### config.mk
export PLATFORM = ihp-sg13g2
export DESIGN_NAME = servo_bank
export DESIGN_NICKNAME = d
export VERILOG_FILES = /design/src/rtl/servo_bank.sv
export SDC_FILE = /design/constraint.sdc
export NUM_CORES = 1
export LEC_CHECK = 0
export CELL_PAD_IN_SITES_DETAIL_PLACEMENT = 1
export CELL_PAD_IN_SITES_GLOBAL_PLACEMENT = 2
export CORE_ASPECT_RATIO = 0.8
export CORE_UTILIZATION = 41
export DETAILED_ROUTE_END_ITERATION = 12
export DONT_BUFFER_PORTS = 1
export HOLD_SLACK_MARGIN = 0.02
export PLACE_DENSITY_LB_ADDON = 0.3
export SLEW_MARGIN = 5
export SYNTH_ARGS = -nofsm -noshare
export SYNTH_HDL_FRONTEND = slang
export SYNTH_SLANG_ARGS = --single-unit
### constraint.sdc
create_clock -name mclk -period 2.5 [get_ports mclk]
set_clock_uncertainty 0.1 [all_clocks]
set_input_delay 0.375 -clock mclk [delete_from_list [all_inputs] [get_ports mclk]]
set_output_delay 0.375 -clock mclk [all_outputs]
set_load 0.1 [all_outputs]
### src/rtl/servo_bank.sv
// servo_bank: N_CH servo PWM channels sharing one frame counter, ramped per frame.
// Define SERVO_BANK_STATUS_EN to build the sel mux and the data_out status register.
module servo_bank #(
  parameter int N_CH        = 4,
  parameter int FRAME_TICKS = 20000,
  parameter int CNT_W       = 15,
  parameter int PW_MIN      = 1000,
  parameter int PW_MAX      = 2200,
  parameter int PW_STEP     = 10
) (
  input  logic              mclk,
  input  logic              rst_n,
  input  logic [N_CH-1:0]   toggle,
  input  logic [N_CH-1:0]   freeze,
  input  logic [1:0]        sel,
  output logic [N_CH-1:0]   pwm_out,
  output logic [8*N_CH-1:0] pos,
  output logic              frame_tick,
  output logic [CNT_W-1:0]  counter,
  output logic [15:0]       data_out
);

  localparam logic [CNT_W-1:0] LAST = CNT_W'(FRAME_TICKS - 1);
  localparam logic [15:0] PMIN  = 16'(PW_MIN);
  localparam logic [15:0] PMAX  = 16'(PW_MAX);
  localparam logic [15:0] PSTEP = 16'(PW_STEP);

  logic [CNT_W-1:0] cnt_q, cnt_d;
  logic [15:0]      pw_q  [N_CH];
  logic [15:0]      pw_d  [N_CH];
  logic [7:0]       pos_q [N_CH];
  logic [7:0]       pos_d [N_CH];
  logic [N_CH-1:0]  pwm_q, pwm_d;
  logic             ft_q;
  logic             boundary;

  assign boundary = (cnt_q == LAST);
  assign cnt_d    = boundary ? '0 : cnt_q + 1'b1;

  // Direction inputs are only looked at on the boundary cycle.
  always_comb begin
    for (int i = 0; i < N_CH; i++) begin
      pw_d[i]  = pw_q[i];
      pos_d[i] = pos_q[i];
      pwm_d[i] = 32'(cnt_q) < 32'(pw_q[i]);
      if (boundary && !freeze[i]) begin
        if (toggle[i] && pw_q[i] < PMAX) begin
          pw_d[i]  = pw_q[i] + PSTEP;
          pos_d[i] = pos_q[i] + 8'd1;
        end else if (!toggle[i] && pw_q[i] > PMIN) begin
          pw_d[i]  = pw_q[i] - PSTEP;
          pos_d[i] = pos_q[i] - 8'd1;
        end
      end
    end
  end

  always_ff @(posedge mclk) begin
    if (!rst_n) begin
      cnt_q <= '0;
      pwm_q <= '0;
      ft_q  <= 1'b0;
      for (int i = 0; i < N_CH; i++) begin
        pw_q[i]  <= PMIN;
        pos_q[i] <= '0;
      end
    end else begin
      cnt_q <= cnt_d;
      pwm_q <= pwm_d;
      ft_q  <= boundary;
      pw_q  <= pw_d;
      pos_q <= pos_d;
    end
  end

  assign pwm_out    = pwm_q;
  assign frame_tick = ft_q;
  assign counter    = cnt_q;

  for (genvar g = 0; g < N_CH; g++) begin : g_pos
    assign pos[8*g +: 8] = pos_q[g];
  end

`ifdef SERVO_BANK_STATUS_EN
  logic [1:0]  csel;
  logic [7:0]  spos;
  logic        stg, sfz;
  logic [15:0] dout_q, dout_d;

  // Snapshot uses post-update position of the selected channel.
  always_comb begin
    csel = (32'(sel) < N_CH) ? sel : 2'd0;
    spos = '0;
    stg  = 1'b0;
    sfz  = 1'b0;
    for (int i = 0; i < N_CH; i++) begin
      if (csel == 2'(i)) begin
        spos = pos_d[i];
        stg  = toggle[i];
        sfz  = freeze[i];
      end
    end
    dout_d = dout_q;
    if (boundary)
      dout_d = {2'b01, csel, spos[7:4], 2'b00, spos[3:0], stg, sfz};
  end

  always_ff @(posedge mclk) begin
    if (!rst_n) dout_q <= '0;
    else        dout_q <= dout_d;
  end

  assign data_out = dout_q;
`else
  logic [1:0] unused_sel;
  assign unused_sel = sel;
  assign data_out   = '0;
`endif

endmodule

==> results of run 1 <==
[flip-flops by register name, indices dropped and copies added (netlist names)]
signal,cells
counter,15
frame_tick,1
pos,32
pwm_out,4
pw_q,60
[worst max-delay path: cells and delay by family, from the launching register on]
kind          cells  cell delay (ns)
simple gates      9             1.33
flops             1             0.25
buf+inv           2             0.41
[Yosys cell counts (11+ instances only)]
cell and number:
nor2_1 148, dfrbpq_1 112, nand2_1 91, buf_1 87
xnor2_1 75, o21ai_1 73, a21oi_1 68, inv_1 54
nor3_1 42, and2_1 40, nand3_1 39, nand2b_1 28
buf_2 24, nor2b_1 22, nor4_1 21, xor2_1 21
a221oi_1 19, nand4_1 19, a22oi_1 17, or2_1 15
mux2_1 13, or3_1 12, and3_1 11
[area by class of cell]
class | count | area (sq um) | share of cell area, %
multi-input combinational | 805 | 7950 | 50.0
sequential | 112 | 5490 | 34.5
tie | 128 | 929 | 5.85
clock buffer | 17 | 749 | 4.72
timing repair buffer | 65 | 481 | 3.03
inverter | 54 | 294 | 1.85
[worst paths after layout]
path	start	end	slack, ns	cells past startpoint
worst max-delay path	counter[2]	pw_q[41]	0.28	11
worst min-delay path	rst_n	pw_q[37]	0.05	1
worst max register to register	counter[2]	pw_q[41]	0.28	11
worst min register to register	pw_q[31]	pw_q[31]	0.23	2
[routing by layer]
layer	GRT usage, %	vias to the layer above
Metal3	13.9	80
Metal5	0	-
Metal1	-	3762
Metal2	19.7	3266
Metal4	0.0173	0
[cells by family (layout without fill, tap and decap cells)]
logic type      after synthesis  count (layout)  synth area share (%)
simple gates                508             508                  30.0
compound gates              188             188                  12.7
buf+inv                     176             136                  9.11
flops                       112             112                  37.1
xor+xnor                     96              96                  9.42
mux                          13              13                  1.59
other cells                   2             128                0.0981
[power groups by stage]
stage / sequential [W] / clock (W) / combinational, W
3_3_place_gp: 0.00241 / 0 / 0.000162
6_report: 0.00239 / 0.00149 / 0.000166
3_5_place_dp: 0.00241 / 0 / 0.000163
5_1_grt: 0.00239 / 0.00160 / 0.000183
4_1_cts: 0.00239 / 0.00153 / 0.000163
2_1_floorplan: 0.00242 / 0 / 0.000139
[through the flow]
| stage | hold slack, ns | worst slack, ns | instance area (sq um) | std cells |
|---|---|---|---|---|
| after floorplan | 0.177 | 0.294 | 15700 | 1221 |
| after global placement | 0.209 | 0.305 | 15100 | 1164 |
| after detailed placement | 0.221 | 0.262 | 15100 | 1164 |
| after CTS | 0.0505 | 0.255 | 15900 | 1181 |
| after global routing | 0.0436 | 0.0203 | 15900 | 1181 |
| final | 0.0468 | 0.281 | 15900 | 1181 |
[cell usage in the layout, fill, tap and decap left out, drive strengths merged, types with 15 or more instances in the layout]
master  netlist  layout
nor2        148     148
dfrbpq      112     112
tiehi         1     112
nand2        91      91
buf         122      82
xnor2        75      75
o21ai        73      73
a21oi        68      68
inv          54      54
nor3         43      43
and2         40      40
nand3        39      39
nand2b       28      28
nor4         23      23
nor2b        22      22
xor2         21      21
nand4        19      19
a221oi       19      19
a22oi        17      17
tielo         1      16
or2          15      15
==> impl_metrics.ini, run 1 <==
[status]
status = complete, but fails checks
violations = max-fanout violations

[clock_tree]
htree_levels = 4
clock-root-buffer = buf_8
cts_made_buffers = 17
clk_pin_slew_ns = 0.03
clock_sinks = 112
cts_buffer_depth = 2
cts_resized = 0
clock_latency_ns = 0.30
ctsHoldBuffers = 0
cts_tree = built
post-cts-setup-buffers = 0

[timing]
hold_viol = 0
period_share_pct = 88.7
relSlewSlack_pct = 74.0
grt_setup_unrepaired = no
report.final.slew_viol_count = 0
tns_ns = 0
worst_pin_slew_ns = 0.652
drv_fanout = 1
setup_viol = 0
fmax_ghz = 0.451
period_needed_ns = 2.22

[synth]
synthDominantCellAreaShare_pct = 37.1
yosysUniqueCellTypes = 34
synth_area_per_cell_sq_um = 13.5
yosys_warnings = 1
synthFlopType = dfrbpq_1
yosysTopAreaCell = dfrbpq_1
ys_ff_latch = 112
yosysSeqAreaShare_pct = 37.1
syn-instance-count = 1095
yosys-top-cells-area = dfrbpq_1 37%, xnor2_1 7.4%, nor2_1 7.3%
synth_area_sq_um = 14800

[global_routing]
grt_pass1_wl_um = 49400
grt_use_total_pct = 8.26
grt.overflow.total = 0
grt_pass1_vias = 7468
antenna_found_initial = 0
grt_max_degree = 40

[placed_design]
routabilityCongestion = 0.470
port_buffers = 0
dp_hpwl_um = 24000

[critical_path]
crit_top_cell = nand4_1
worst-endpoint-arrival_ns = 2.30
slowest_delay_ns = 0.30
critPathLaunchType = flip-flop
crit_chain = and4_1 -> and2_1 -> nand4_1 -> buf_1 -> nor2_1 -> nor2b_1 -> buf_4 -> nand4_1 -> nand2b_1 -> nand3b_1 -> nand3_1
path_max_fanout = 7
crit_type = reg -> reg
cp_data_required_time_ns = 2.58
crit_path_top_delay_cell = nor2b_1
cp-end-kind = flip-flop

[power]
power.total_w = 0.00404
clockPowerShare_pct = 36.8
power.internal_w = 0.00336
power_frac_seq_pct = 59.1
ir_worst_vdd_mv = 3.12
leakagePower_nw = 1160
pwr-share-comb_pct = 4.1
netSwitchingPower_w = 0.000681
p_per_area_nw_per_um2 = 254
swShare_pct = 16.8

[route]
firstDrtPassIters = 4
drt_wl_total_um = 31200
via_per_inst = 6.02
wl_metal2_um = 16400
top_layer = Metal4
drt_iter0_markers = 308
wl_metal4_um = 413
wl_metal3_um = 14400
vias = 7108
drc = 0
antenna_left = 0
wl_per_cell_um = 26.4

[floorplan]
pin_count = 80
rows = 44
die_h_um = 205
die_area_sq_um = 50700
core_area_sq_um = 35200
initial_core_util_pct = 42.0
well_tap_count = 0
die_w_um = 247

[layout]
nNetsFinal = 1195
antennaDiodeCount = 0
fin_util_pct = 45.1
num-fill-cells = 2561
drive_gt1_share_pct = 1.95
area_delta_synth_final_pct = 7.37

[hold_path]
hold_path_class = in -> reg

[flow_run]
maxCapViolCount = 0
No activity file was read; power rests on OpenSTA's default activity.
==> inputs of run 2 (changes only) <==
--- a/config.mk
+++ b/config.mk
@@ -7,7 +7,6 @@
 export LEC_CHECK = 0
 export CELL_PAD_IN_SITES_DETAIL_PLACEMENT = 1
 export CELL_PAD_IN_SITES_GLOBAL_PLACEMENT = 2
-export CORE_ASPECT_RATIO = 0.8
 export CORE_UTILIZATION = 41
 export DETAILED_ROUTE_END_ITERATION = 12
 export DONT_BUFFER_PORTS = 1
==> run 2 against run 1 <==
The flow still finishes with violations (max-fanout violations). Final cell count is the same. Clock power is essentially flat. Clock-buffer cell count is the same. Sequential share of layout area is essentially flat. Critical path depth is the same. Critical path type unchanged. Critical endpoint is now pos[13]. Largest cell class unchanged. Largest power group unchanged.
==> impl_metrics.ini, run 2 (same netlist as run 1, synthesis figures left out) <==
[status]
status = complete, but fails checks
violations = max-fanout violations

[global_routing]
antenna_found_initial = 0
grt.overflow.total = 0
grt_max_degree = 40
grt_pass1_wl_um = 49900
grt_pass1_vias = 7297
grt_use_total_pct = 8.26

[clock_tree]
clock_latency_ns = 0.30
clock-root-buffer = buf_8
cts_tree = built
cts_made_buffers = 17
ctsHoldBuffers = 0
post-cts-setup-buffers = 0
cts_buffer_depth = 2
clk_pin_slew_ns = 0.03
cts_resized = 0
clock_sinks = 112
htree_levels = 4

[timing]
relSlewSlack_pct = 73.3
hold_viol = 0
fmax_ghz = 0.477
drv_fanout = 1
report.final.slew_viol_count = 0
setup_viol = 0
period_share_pct = 83.9
worst_pin_slew_ns = 0.669
whs_ns = 0.0475
grt_setup_unrepaired = no
tns_ns = 0
period_needed_ns = 2.10

[critical_path]
cp-end-kind = flip-flop
path_max_fanout = 8
critPathLaunchType = flip-flop
cp_data_required_time_ns = 2.58
crit_type = reg -> reg
worst-endpoint-arrival_ns = 2.18

[placed_design]
port_buffers = 0
dp.cells = 1164
dpl_cell_area_sq_um = 15100
dp_hpwl_um = 24100
routabilityCongestion = 0.470

[layout]
antennaDiodeCount = 0
largest_reg_flops = 60
finalNonFillerCells = 1181
final_area_sq_um = 15900
area_delta_synth_final_pct = 7.43
drive_gt1_share_pct = 2.37
mostFrequentLayoutCell = nor2_1
largest-register = pw_q
mostFrequentLayoutCells = 148 x nor2_1, 112 x dfrbpq_1, 112 x tiehi, 91 x nand2_1, 75 x xnor2_1
nNetsFinal = 1195

[route]
wl_per_cell_um = 26.1
vias = 6993
drt_iter0_markers = 278
antenna_left = 0
firstDrtPassIters = 4
via_per_inst = 5.92
drc = 0
drt_wl_total_um = 30800

[power]
leakagePower_nw = 1150
ir_worst_vdd_mv = 5.98
p_per_area_nw_per_um2 = 254

[floorplan]
initial_core_util_pct = 42.1
die_h_um = 225
core_area_sq_um = 35100
die_w_um = 225
rows = 49
pin_count = 80
die_area_sq_um = 50600
well_tap_count = 0

[hold_path]
hold_path_class = in -> reg

[flow_run]
maxCapViolCount = 0
run 2: changes by cell type in the layout (fill, tap and decap cells not counted):
| cell | before | now |
|---|---|---|
| buf_1 | 63 | 58 |
| buf_2 | 1 | 6 |
run 2: worst paths after layout:
path         slack, ns        to   startpoint  cells past startpoint
max               0.40   pos[13]  counter[11]                     11
min               0.05  pw_q[35]        rst_n                      1
max reg2reg       0.40   pos[13]  counter[11]                     11
min reg2reg       0.21  pw_q[31]     pw_q[31]                      2
run 2: layer usage:
layer | track usage [%] | wire, um
Metal2 | 21.4 | 17200
Metal3 | 12.6 | 13200
Metal4 | 0 | 407
Metal5 | 0 | 0
run 2: where the power goes:
group | switching [W] | internal, W
logic | 0.000139 | 0.0000280
registers | 0.0000132 | 0.00237
clock network | 0.000521 | 0.000958
run 2: per-stage QoR:
| step | power [W] | setup WS (ns) | utilization (%) |
|---|---|---|---|
| final | 0.00403 | 0.402 | 45.3 |
| after global routing | 0.00416 | 0.225 | 45.3 |
| after CTS | 0.00407 | 0.400 | 45.3 |
| after detailed placement | 0.00257 | 0.400 | 43.1 |
| after global placement | 0.00257 | 0.483 | 43.1 |
| after floorplan | 0.00256 | 0.294 | - |
run 2: layout make-up:
type                    count  area (sq um)
clock buffers              17           749
inverters                  54           294
multi-input cells         805          7950
tie cells                 128           929
fillers                  2540         19200
repair buffers             65           490
flip-flops and latches    112          5490
run 2: critical path, cell delays in order (launching register included):
cell      delay [ns]
dfrbpq_1        0.28
nand2_1         0.13
nor3_1          0.15
nand4_1         0.18
buf_1           0.18
nor2_1          0.18
nor2b_1         0.17
buf_1           0.19
buf_1           0.16
o21ai_1         0.08
xor2_1          0.12
nor2_1          0.07
==> inputs of run 3 (changes only) <==
--- a/config.mk
+++ b/config.mk
@@ -7,7 +7,7 @@
 export LEC_CHECK = 0
 export CELL_PAD_IN_SITES_DETAIL_PLACEMENT = 1
 export CELL_PAD_IN_SITES_GLOBAL_PLACEMENT = 2
-export CORE_UTILIZATION = 41
+export CORE_UTILIZATION = 37
 export DETAILED_ROUTE_END_ITERATION = 12
 export DONT_BUFFER_PORTS = 1
 export HOLD_SLACK_MARGIN = 0.02
==> constraint.sdc (replaced) <==
create_clock -name mclk -period 1.85 [get_ports mclk]
set_clock_uncertainty 0.1 [all_clocks]
set_input_delay 0.2775 -clock mclk [delete_from_list [all_inputs] [get_ports mclk]]
set_output_delay 0.2775 -clock mclk [all_outputs]
set_load 0.1 [all_outputs]
==> run 3 against run 2 <==
The flow finishes with violations (negative hold slack, max-fanout violations). Power is 39% higher. Flip-flop and latch count unchanged. Clock power increased by 45%. Register-to-register slack got worse by 0.31 ns. Combinational power increased by 38%. Sequential power is 35% higher. Non-clock buffer count is 107 higher. Largest power group unchanged. Critical endpoint is now pw_q[43]. Maximum frequency rose by 19%. Wire length up 4.9%.
==> impl_metrics.ini, run 3 (same netlist as run 1, synthesis figures left out) <==
[status]
status = complete, but fails checks
violations = negative hold slack, max-fanout violations

[clock_tree]
clock_sinks = 112
ctsHoldBuffers = 1
clock-root-buffer = buf_8
cts_made_buffers = 17
cts_buffer_depth = 2
htree_levels = 4
cts_tree = built
clk_pin_slew_ns = 0.03
clock_latency_ns = 0.30

[layout]
antennaDiodeCount = 0
mostFrequentLayoutCell = buf_1
largest_reg_flops = 60
mostFrequentLayoutCells = 161 x buf_1, 144 x nor2_1, 112 x tiehi, 103 x dfrbpq_1, 89 x nand2_1
largest-register = pw_q
drive_gt1_share_pct = 5.83
area_delta_synth_final_pct = 14.7
fin_util_pct = 43.3
final_area_sq_um = 17000
seqCellArea_sq_um = 5500
multiInputGateArea_sq_um = 8050
nNetsFinal = 1302
num-fill-cells = 2880

[timing]
worst_pin_slew_ns = 0.600
fmax_ghz = 0.568
report.final.slew_viol_count = 0
setup_viol = 0
drv_fanout = 1
fin_ws_ns = 0.0903
period_needed_ns = 1.76
period_share_pct = 95.1
relSlewSlack_pct = 76.1
hold_viol = 32
whs_ns = -0.0531

[global_routing]
use_metal4_pct = 0
metal3_usage_pct = 12.4
grt_pass1_vias = 7813
grt_pass1_wl_um = 51300
metal2_usage_pct = 19.8
grt_use_total_pct = 7.88
top_usage_layer = Metal2
grt_max_degree = 40
antenna_found_initial = 0
grt.overflow.total = 0

[floorplan]
rows = 52
die_w_um = 235
core_area_sq_um = 39200
well_tap_count = 0
pin_count = 80
die_area_sq_um = 55200
initial_core_util_pct = 37.7
die_h_um = 235

[route]
vias = 7393
antenna_left = 0
firstDrtPassIters = 4
drt_wl_total_um = 32300
drc = 0
drt_iter0_markers = 277
via_per_inst = 5.67
wl_per_cell_um = 24.8

[power]
leakagePower_nw = 1340
p_per_area_nw_per_um2 = 330
ir_worst_vdd_mv = 14.0
power.total_w = 0.00561

[placed_design]
routabilityCongestion = 0.468
dpl_cell_area_sq_um = 15900
dp_hpwl_um = 25500
port_buffers = 0
dp_slack_ns = 0.00595

[critical_path]
critPathLaunchType = flip-flop
path_max_fanout = 5
crit_type = reg -> reg
cp_data_required_time_ns = 1.94
worst-endpoint-arrival_ns = 1.85
cp-end-kind = flip-flop

[flow_run]
maxCapViolCount = 0

[hold_path]
hold_path_class = in -> reg
[run 3: cell types whose count changed in the layout (fill, tap and decap cells not counted), moves of 4 or more]
cell,previous run,this run
dfrbpq_1,112,103
buf_2,6,18
nor2_2,0,4
buf_1,58,161
nor2_1,148,144
dfrbpq_2,0,9
buf_4,1,7
[run 3: path summary, 6_finish.rpt]
| path | slack (ns) | depth (start not counted) | startpoint | endpoint |
|---|---|---|---|---|
| worst max-delay path | 0.09 | 10 | pw_q[38] | pw_q[43] |
| worst min-delay path | -0.05 | 1 | rst_n | pw_q[39] |
| worst max register to register | 0.09 | 10 | pw_q[38] | pw_q[43] |
| worst min register to register | 0.22 | 2 | pw_q[31] | pw_q[31] |
[run 3: metal layers]
metal   wire (um)  part of all wire, %
Metal5          0                    0
Metal4        458                  1.4
Metal3      14000                   43
Metal2      17800                   55
[run 3: cell type report]
type / instances / area share, %
tie cells: 128 / 5.47
repair buffers: 172 / 7.90
clock buffers: 32 / 5.05
multi-input cells: 805 / 47.4
flip-flops and latches: 112 / 32.4
inverters: 54 / 1.73
[run 3: report_power, final]
group	switching, W	internal [W]
Combinational	0.000188	0.0000429
Clock	0.000760	0.00139
Sequential	0.0000191	0.00321
[run 3: metrics by stage]
step	std cells	hold WS [ns]	TNS [ns]
after floorplan	1221	0.177	-1.33
after global placement	1262	0.210	0
after detailed placement	1262	0.212	0
after CTS	1295	-0.0435	0
after global routing	1303	-0.0388	-0.0642
final	1303	-0.0531	0
[run 3: what timing repair did]
item / in CTS / in global routing
endpoints found under the hold margin: 32 / 30
resized for setup: 0 / 30
endpoints found under the setup margin: 0 / 76
setup buffers: 0 / 8
[run 3: critical path: stages (launching register included)]
cell	delay [ns]
dfrbpq_1	0.19
or2_1	0.13
o21ai_1	0.15
a21o_2	0.18
a21oi_1	0.08
o21ai_1	0.18
buf_2	0.15
nand3_1	0.10
nand2b_1	0.14
o21ai_1	0.12
and3_1	0.12
